[src/rtl/aes_key_expand.sv]
// Iterative AES key schedule: loads Nk words on start, then writes one word per clock until Nw words exist.
// Optional AES_KEXP_RESTART_EN: a start during expansion restarts from the new key instead of being ignored.
module aes_key_expand #(
    parameter int Nk = 4,
    parameter int Nr = Nk + 6,
    parameter int Nw = 4 * (Nr + 1)
) (
    input  logic              clk,
    input  logic              rst_n,
    input  logic              start,
    input  logic [32*Nk-1:0]  key,
    output logic              busy,
    output logic              done,
    output logic              key_valid,
    output logic [31:0]       rkey [Nw]
);

    typedef enum logic {IDLE, EXPAND} state_t;

    localparam logic [0:255][7:0] SBOX = {
        256'h637c777bf26b6fc53001672bfed7ab76ca82c97dfa5947f0add4a2af9ca472c0,
        256'hb7fd9326363ff7cc34a5e5f171d8311504c723c31896059a071280e2eb27b275,
        256'h09832c1a1b6e5aa0523bd6b329e32f8453d100ed20fcb15b6acbbe394a4c58cf,
        256'hd0efaafb434d338545f9027f503c9fa851a3408f929d38f5bcb6da2110fff3d2,
        256'hcd0c13ec5f974417c4a77e3d645d197360814fdc222a908846eeb814de5e0bdb,
        256'he0323a0a4906245cc2d3ac629195e479e7c8376d8dd54ea96c56f4ea657aae08,
        256'hba78252e1ca6b4c6e8dd741f4bbd8b8a703eb5664803f60e613557b986c11d9e,
        256'he1f8981169d98e949b1e87e9ce5528df8ca1890dbfe6426841992d0fb054bb16
    };

    function automatic logic [31:0] subword(input logic [31:0] w);
        return {SBOX[w[31:24]], SBOX[w[23:16]], SBOX[w[15:8]], SBOX[w[7:0]]};
    endfunction

    state_t      state_q, state_d;
    logic [31:0] rkey_q [Nw];
    logic [31:0] rkey_d [Nw];
    logic [5:0]  i_q, i_d;
    logic [2:0]  j_q, j_d;
    logic [7:0]  rcon_q, rcon_d;
    logic        done_q, done_d;
    logic        kv_q, kv_d;
    logic        load;
    logic [31:0] w_prev;
    logic [31:0] temp;

`ifdef AES_KEXP_RESTART_EN
    assign load = start;
`else
    assign load = start && (state_q == IDLE);
`endif

    always_comb begin
        state_d = state_q;
        rkey_d  = rkey_q;
        i_d     = i_q;
        j_d     = j_q;
        rcon_d  = rcon_q;
        done_d  = 1'b0;
        kv_d    = kv_q;
        w_prev  = rkey_q[i_q - 6'd1];
        temp    = w_prev;
        // j tracks i mod Nk so the schedule position needs no divider
        if (j_q == 3'd0) begin
            temp = subword({w_prev[7:0], w_prev[31:8]}) ^ {24'h0, rcon_q};
        end else if (Nk == 8 && j_q == 3'd4) begin
            temp = subword(w_prev);
        end
        if (load) begin
            for (int k = 0; k < Nk; k++) begin
                rkey_d[k] = key[32*k +: 32];
            end
            i_d     = 6'(Nk);
            j_d     = 3'd0;
            rcon_d  = 8'h01;
            kv_d    = 1'b0;
            state_d = EXPAND;
        end else if (state_q == EXPAND) begin
            rkey_d[i_q] = rkey_q[i_q - 6'(Nk)] ^ temp;
            i_d = i_q + 6'd1;
            j_d = (j_q == 3'(Nk - 1)) ? 3'd0 : j_q + 3'd1;
            if (j_q == 3'd0) begin
                rcon_d = {rcon_q[6:0], 1'b0} ^ (rcon_q[7] ? 8'h1B : 8'h00);
            end
            if (i_q == 6'(Nw - 1)) begin
                state_d = IDLE;
                done_d  = 1'b1;
                kv_d    = 1'b1;
            end
        end
    end

    always_ff @(posedge clk) begin
        if (!rst_n) begin
            state_q <= IDLE;
            rkey_q  <= '{default: 32'h0};
            i_q     <= 6'(Nk);
            j_q     <= 3'd0;
            rcon_q  <= 8'h01;
            done_q  <= 1'b0;
            kv_q    <= 1'b0;
        end else begin
            state_q <= state_d;
            rkey_q  <= rkey_d;
            i_q     <= i_d;
            j_q     <= j_d;
            rcon_q  <= rcon_d;
            done_q  <= done_d;
            kv_q    <= kv_d;
        end
    end

    assign busy      = (state_q == EXPAND);
    assign done      = done_q;
    assign key_valid = kv_q;
    assign rkey      = rkey_q;

endmodule
[config.mk]
export PLATFORM = asap7
export DESIGN_NAME = aes_key_expand
export DESIGN_NICKNAME = d
export VERILOG_FILES = /design/src/rtl/aes_key_expand.sv
export SDC_FILE = /design/constraint.sdc
export NUM_CORES = 2
export LEC_CHECK = 0
export ABC_CLOCK_PERIOD_IN_PS = 1462
export BUFFER_PORTS_ARGS = -buffer_cell BUFx2_ASAP7_75t_R
export CORE_MARGIN = 0.5
export CORE_UTILIZATION = 47
export CORNER = WC
export CTS_CLUSTER_DIAMETER = 8
export DETAILED_ROUTE_END_ITERATION = 12
export PLACE_DENSITY = 0.69
export SYNTH_ARGS = -nofsm -noshare
export SYNTH_HDL_FRONTEND = slang
export SYNTH_SLANG_ARGS = --single-unit
[constraint.sdc]
# times in ps, capacitances in fF
create_clock -name clk -period 1462 [get_ports clk]
set_clock_uncertainty 5 [all_clocks]
set_input_delay 292.4 -clock clk [delete_from_list [all_inputs] [get_ports clk]]
set_output_delay 292.4 -clock clk [all_outputs]
set_load 0.5 [all_outputs]
# Word-level counts from Yosys, hierarchy flattened
# Memories as Yosys holds them, arrays and structs flattened.
# Cells that the tools add are included.
[totals]
regBits = 1428
romBits = 8192
input_bits = 131
out_inout_bits = 1411
mem_count = 4
[classes]
n_addsub = 4
order_cmp = 8
eq_ne = 2
mux = 26
bitwise_logic = 13
reduce_logical = 9
[mem_list]
columns = ["name", "depth", "word_bits", "read_ports", "rd_ports_with_merged_regs", "wr", "line", "source"]
rows = [
  ["(no name shown)", 256, 8, 1, 0, 0, "32", "return {SBOX[w[31:24]], SBOX[w[23:16]], SBOX[w[15:8]], SBOX[w[7:0]]};"],
  ["(no name shown)", 256, 8, 1, 0, 0, "32", ""],
  ["(no name shown)", 256, 8, 1, 0, 0, "32", ""],
  ["(no name shown)", 256, 8, 1, 0, 0, "32", ""],
]
[op_table]
columns = ["operator", "n"]
rows = [
  ["1408-bit bitwise mux", 1],
  ["1408-bit 2-to-1 mux", 1],
  ["32-bit binary-select mux with 6-bit select", 2],
  ["32-bit demux with 6-bit select", 1],
  ["32-bit 2-to-1 mux", 6],
  ["128-bit 2-to-1 mux", 1],
  ["8-bit 2-to-1 mux", 8],
  ["9-bit greater-or-equal comparator, second input constant", 4],
  ["8-bit NOT with 9-bit output", 4],
  ["32-bit bitwise XOR", 1],
  ["32-bit by 8-bit bitwise XOR with 32-bit output", 1],
  ["7-bit greater-or-equal comparator, second input constant", 3],
  ["6-bit NOT with 7-bit output", 3],
  ["8-bit by 5-bit bitwise XOR with 8-bit output", 1],
  ["7-bit by 1-bit < comparator with 1-bit output, second input constant", 1],
  ["6-bit by 1-bit adder with 6-bit output, second input constant", 1],
  ["6-bit equality test, second input constant", 1],
  ["2-bit AND reduction", 3],
  ["6-bit by 1-bit subtractor with 6-bit output, second input constant", 1],
  ["6-bit by 3-bit subtractor with 6-bit output, second input constant", 1],
  ["5-bit 2-to-1 mux", 1],
  ["1-bit 2-to-1 mux", 4],
  ["3-bit by 1-bit adder with 3-bit output, second input constant", 1],
  ["3-bit by 2-bit equality test with 1-bit output, second input constant", 1],
  ["7 further kinds", 10],
]

# Logic depth before layout (Yosys ltp)
[logic_depth]
depth_word = 15
ltp_mapped = 26

# Least setup slack after synthesis
# Ideal clock, no wire load.
[synth_timing]
path_type = "reg-to-reg"
start = "reg i_q[0]"
end = "reg rkey_q, in the netlist rkey[1002]"
t_arrival_ps = 1076.8
path_slack_ps = 352.9
stages_incl_launch_ff = 25
n_path_buf = 9
period_less_slack_ps = 1109.1
path_cell_list = "DFFHQNx1 AND2x4 BUFx6f XNOR2x2 BUFx3 BUFx4f OA211x2 NOR3x1 OA33x2 BUFx3 INVx1 BUFx2 BUFx2 BUFx2 FAx1 INVx1 AO221x1 OA211x2 AND4x1 AOI21x1 OA211x2 XNOR2x1 BUFx3 OA211x2 BUFx3"
[synth_between]
elab_chain_cells = 13
[synth_lines]
columns = ["element", "line", "source"]
rows = [
  ["start: declaration", "38", "logic [5:0] i_q, i_d;"],
  ["start signal: assignment", "97", "i_q <= 6'(Nk);"],
  ["start signal: assignment", "105", "i_q <= i_d;"],
  ["6-bit by 1-bit subtractor with 6-bit output", "61", "w_prev = rkey_q[i_q - 6'd1];"],
  ["6-bit NOT with 7-bit output (implied by the code)", "61", ""],
  ["32-bit binary-select mux with 6-bit select", "61", ""],
  ["32-bit 2-to-1 mux (implied by the code) (2 in series)", "61", ""],
  ["8-bit NOT with 9-bit output (implied by the code)", "32", ""],
  ["memory 256 x 8 bit", "--", ""],
  ["8-bit 2-to-1 mux (implied by the code) (2 in series)", "32", ""],
  ["32-bit by 8-bit bitwise XOR with 32-bit output", "65", "temp = subword({w_prev[7:0], w_prev[31:8]}) ^ {24'h0, rcon_q};"],
  ["32-bit 2-to-1 mux", "64", "if (j_q == 3'd0) begin"],
  ["32-bit bitwise XOR", "79", "rkey_d[i_q] = rkey_q[i_q - 6'(Nk)] ^ temp;"],
  ["1408-bit bitwise mux *", "79", ""],
  ["end signal: assignment", "104", "rkey_q <= rkey_d;"],
  ["end: declaration", "36", "logic [31:0] rkey_q [Nw];"],
]
# Mark *: on every way between the ends. The rest lies on a longest branch, timed or not. The select of a mux whose other input is x is not followed.
# A chain may end at the register's enable or synchronous reset.

# Worst setup path after layout
[layout_timing]
start = "reg i_q[1]"
end = "reg rkey_q, in the netlist rkey[55]"
# Same word-level chain as after synthesis.

==> impl_metrics.toml <==
[layout]
fin_cells = 15120
nFillCells = 17900
insertedDiodeCount = 0
drive_above_1_share_pct = 43.26
nets = 14520
area_delta_synth_final_pct = 7.436

[grt]
grt_pass1_wl_um = 96850
grt_usage_pct = 24.83
grt_overflow = 0
grt_pass1_vias = 119500
grt_max_degree = 105

[place]
io_buffers = 1541
place.gp.congestion = 0.7553
dp_slack_ps = 86.52
place_inst = 14900
hpwlAfterDp_um = 56750

[cts]
cts_buffers = 120
ctsLongestPathBuffers = 4
cts.sinks = 1428
clk_pin_slew_worst_paths_ps = 19
cts_tree = "built"
hold_buffers = 0
insertion_delay_ps = 190
cts_resized = 0
cts-root-buf = "BUFx16f"
htree_num_levels = 3
post-cts-setup-buffers = 0

[yosys]
ys_ff_latch = 1428
synthArstFlopShare_pct = 0
postSynthAreaPerCell_sq_um = 0.1109
ys_warn_count = 1
ys_types = 51
yosysSeqAreaShare_pct = 26.82
synth_flop_cell = "DFFHQNx1"
syn_nets = 14140
synth_area_sq_mm = 0.001553
postSynthCellCount = 14010

[pwr]
clockPowerShare_pct = 37.8
ir_drop_uv = 1433
switching_power_mw = 1.090
p_comb_share_pct = 32.0
leakage_nw = 26900
seqPwrFrac_pct = 30.2
p_sw_share_pct = 35.09
p_per_area_mw_per_mm2 = 1862
power.internal_mw = 1.989

[worst_hold_path]
hold_class = "flop to flop"

[sta]
worst_slew_pin_slew_ps = 317.7
period_share_pct = 98.68
setup_viol = 0
slew_viol_final = 0
setup_tns_ps = 0
timing.slew.headroom_pct = 0.7343
rsz0062_at_grt = "false"
max_freq_mhz = 693.2
final_hold_viol_count = 0
setup_slack_ps = 19.32
period_minus_slack_ps = 1443

[routing]
wl_m3_um = 31030
num_vias = 156500
m4WireLength_um = 18300
viasPerCell = 10.35
ant_nets = 0
dr.pass1.iters = 8
dr.first_iter.drc_count = 5300
drt-total-wl_um = 75330
wl_m2_um = 20280
highest_layer = "M7"
drc_errors = 0
routedWlPerCell_um = 4.984

[floorplanning]
die_y_um = 58.48
core.rowCount = 212
initial_core_util_pct = 47.26
io_pins = 1542
core_area_sq_mm = 0.003286
die_x_um = 58.48
dieArea_sq_mm = 0.003420

[critical_path]
crit_type = "flop to flop"
cp_max_fo = 49
max_stage_delay_ps = 132
path_cells = "BUFx6f > BUFx6f > BUFx5 > NAND2x1 > OA211x2 > OR3x1 > OA211x2 > OR3x1 > AO32x2 > BUFx2 > NAND2x1 > OA33x2 > INVx1 > OR4x1 > AO21x1 > OA211x2 > XNOR2x1 > BUFx2 > OA211x2"
crit_required_ps = 1609
startpoint_type = "flop"
crit_arrival_ps = 1590
end_kind = "flop"
cp_slowest_cell = "DFFHQNx3"
critPathMostFrequentCell = "OA211x2"

[outcome]
status = "complete, no violations"

[run]
drv_cap = 0
## cells in the final DEF, fill, tap and decap left out, types with 226 or more instances in the layout
master,Yosys,final
BUFx2,1462,1806
INVx1,1477,1470
OA211x2,1467,1467
AO21x1,1434,1428
DFFHQNx1,1428,1421
OA21x2,1402,1402
NAND2x1,1304,1304
AND3x1,877,877
AND2x2,725,725
OR3x1,572,572
AO32x1,243,226
## worst paths after layout
check                           to  slack (ps)  cells after the start                start
max          rkey[55]$_SDFFE_PN0P_          19                     19  i_q[1]$_SDFFE_PP0P_
min reg2reg    j_q[2]$_SDFFE_PP0P_          98                      2  j_q[2]$_SDFFE_PP0P_
max reg2reg  rkey[55]$_SDFFE_PN0P_          19                     19  i_q[1]$_SDFFE_PP0P_
min            j_q[2]$_SDFFE_PP0P_          98                      2  j_q[2]$_SDFFE_PP0P_
## through the flow
stage	power, mW	util (%)	instance area [sq um]	hold slack, ps
after floorplan	1.695	-	1553	91.35
after global placement	1.913	48.53	1595	95.70
after detailed placement	1.911	48.53	1595	95.79
after CTS	3.042	50.77	1668	96.63
after global routing	3.114	50.78	1668	99.08
final	3.106	50.78	1668	97.90
## routing by layer
| layer | track usage (%) | vias to the layer above |
|---|---|---|
| M1 | - | 49420 |
| M2 | 49.59 | 82010 |
| M3 | 43.73 | 21170 |
| M4 | 20.32 | 3568 |
| M5 | 9.865 | 312 |
| M6 | 0.2588 | 26 |
| M7 | 0 | - |
## power groups by stage
stage          clock network (mW)  logic (mW)  registers, mW
2_1_floorplan                   0       0.730          0.965
3_3_place_gp                    0       0.945          0.968
3_5_place_dp                    0       0.943          0.968
4_1_cts                      1.16       0.945          0.938
5_1_grt                      1.19       0.986          0.938
6_report                     1.17       0.995          0.938
## area by class of cell
type | instances | area, sq um | share of cell area [%]
clock inverters | 72 | 16.20 | 0.9709
inverters | 1481 | 65.10 | 3.902
repair buffers | 2070 | 162.9 | 9.765
flip-flops and latches | 1428 | 416.6 | 24.97
multi-input cells | 9283 | 931.7 | 55.85
well taps | 638 | 18.60 | 1.115
clock buffers | 143 | 57.23 | 3.430
## synthesized netlist by cell type (132+ instances only)
| cell type | n | area [sq um] |
|---|---|---|
| BUFx3 | 306 | 26.77 |
| BUFx2 | 1462 | 106.6 |
| AO221x1 | 132 | 19.25 |
| OA21x2 | 1402 | 143.1 |
| DFFHQNx1 | 1428 | 416.4 |
| NOR2x1 | 139 | 12.16 |
| AND2x2 | 725 | 63.42 |
| NAND2x1 | 1304 | 114.1 |
| OR3x1 | 572 | 50.04 |
| OA211x2 | 1467 | 171.1 |
| OR2x2 | 157 | 13.73 |
| INVx1 | 1477 | 64.60 |
| AND3x1 | 877 | 76.72 |
| AO21x1 | 1434 | 125.4 |
| AO32x1 | 243 | 28.34 |
## cells by family (layout without fill, tap and decap cells)
group	after synthesis	in the layout	synth area share, %
compound gates	5163	5163	35.98
xor+xnor	59	59	0.6140
fa+ha+maj	9	9	0.08075
buf+inv	3295	3766	13.21
flops	1428	1428	26.82
simple gates	4052	4052	23.30
## worst max-delay path, delay by kind of cell (launching register included)
kind	cells	cell delay [ps]
compound gates	7	491
buf+inv	6	387
simple gates	5	303
flops	1	132
xor+xnor	1	29
## sequential cells by signal, summed over array words and instances, names as in the netlist
signal,count
done,1
j_q,3
i_q,6
key_valid,1
rkey,1408
busy,1
rcon_q,8
Power figures use the tool's default switching activity.
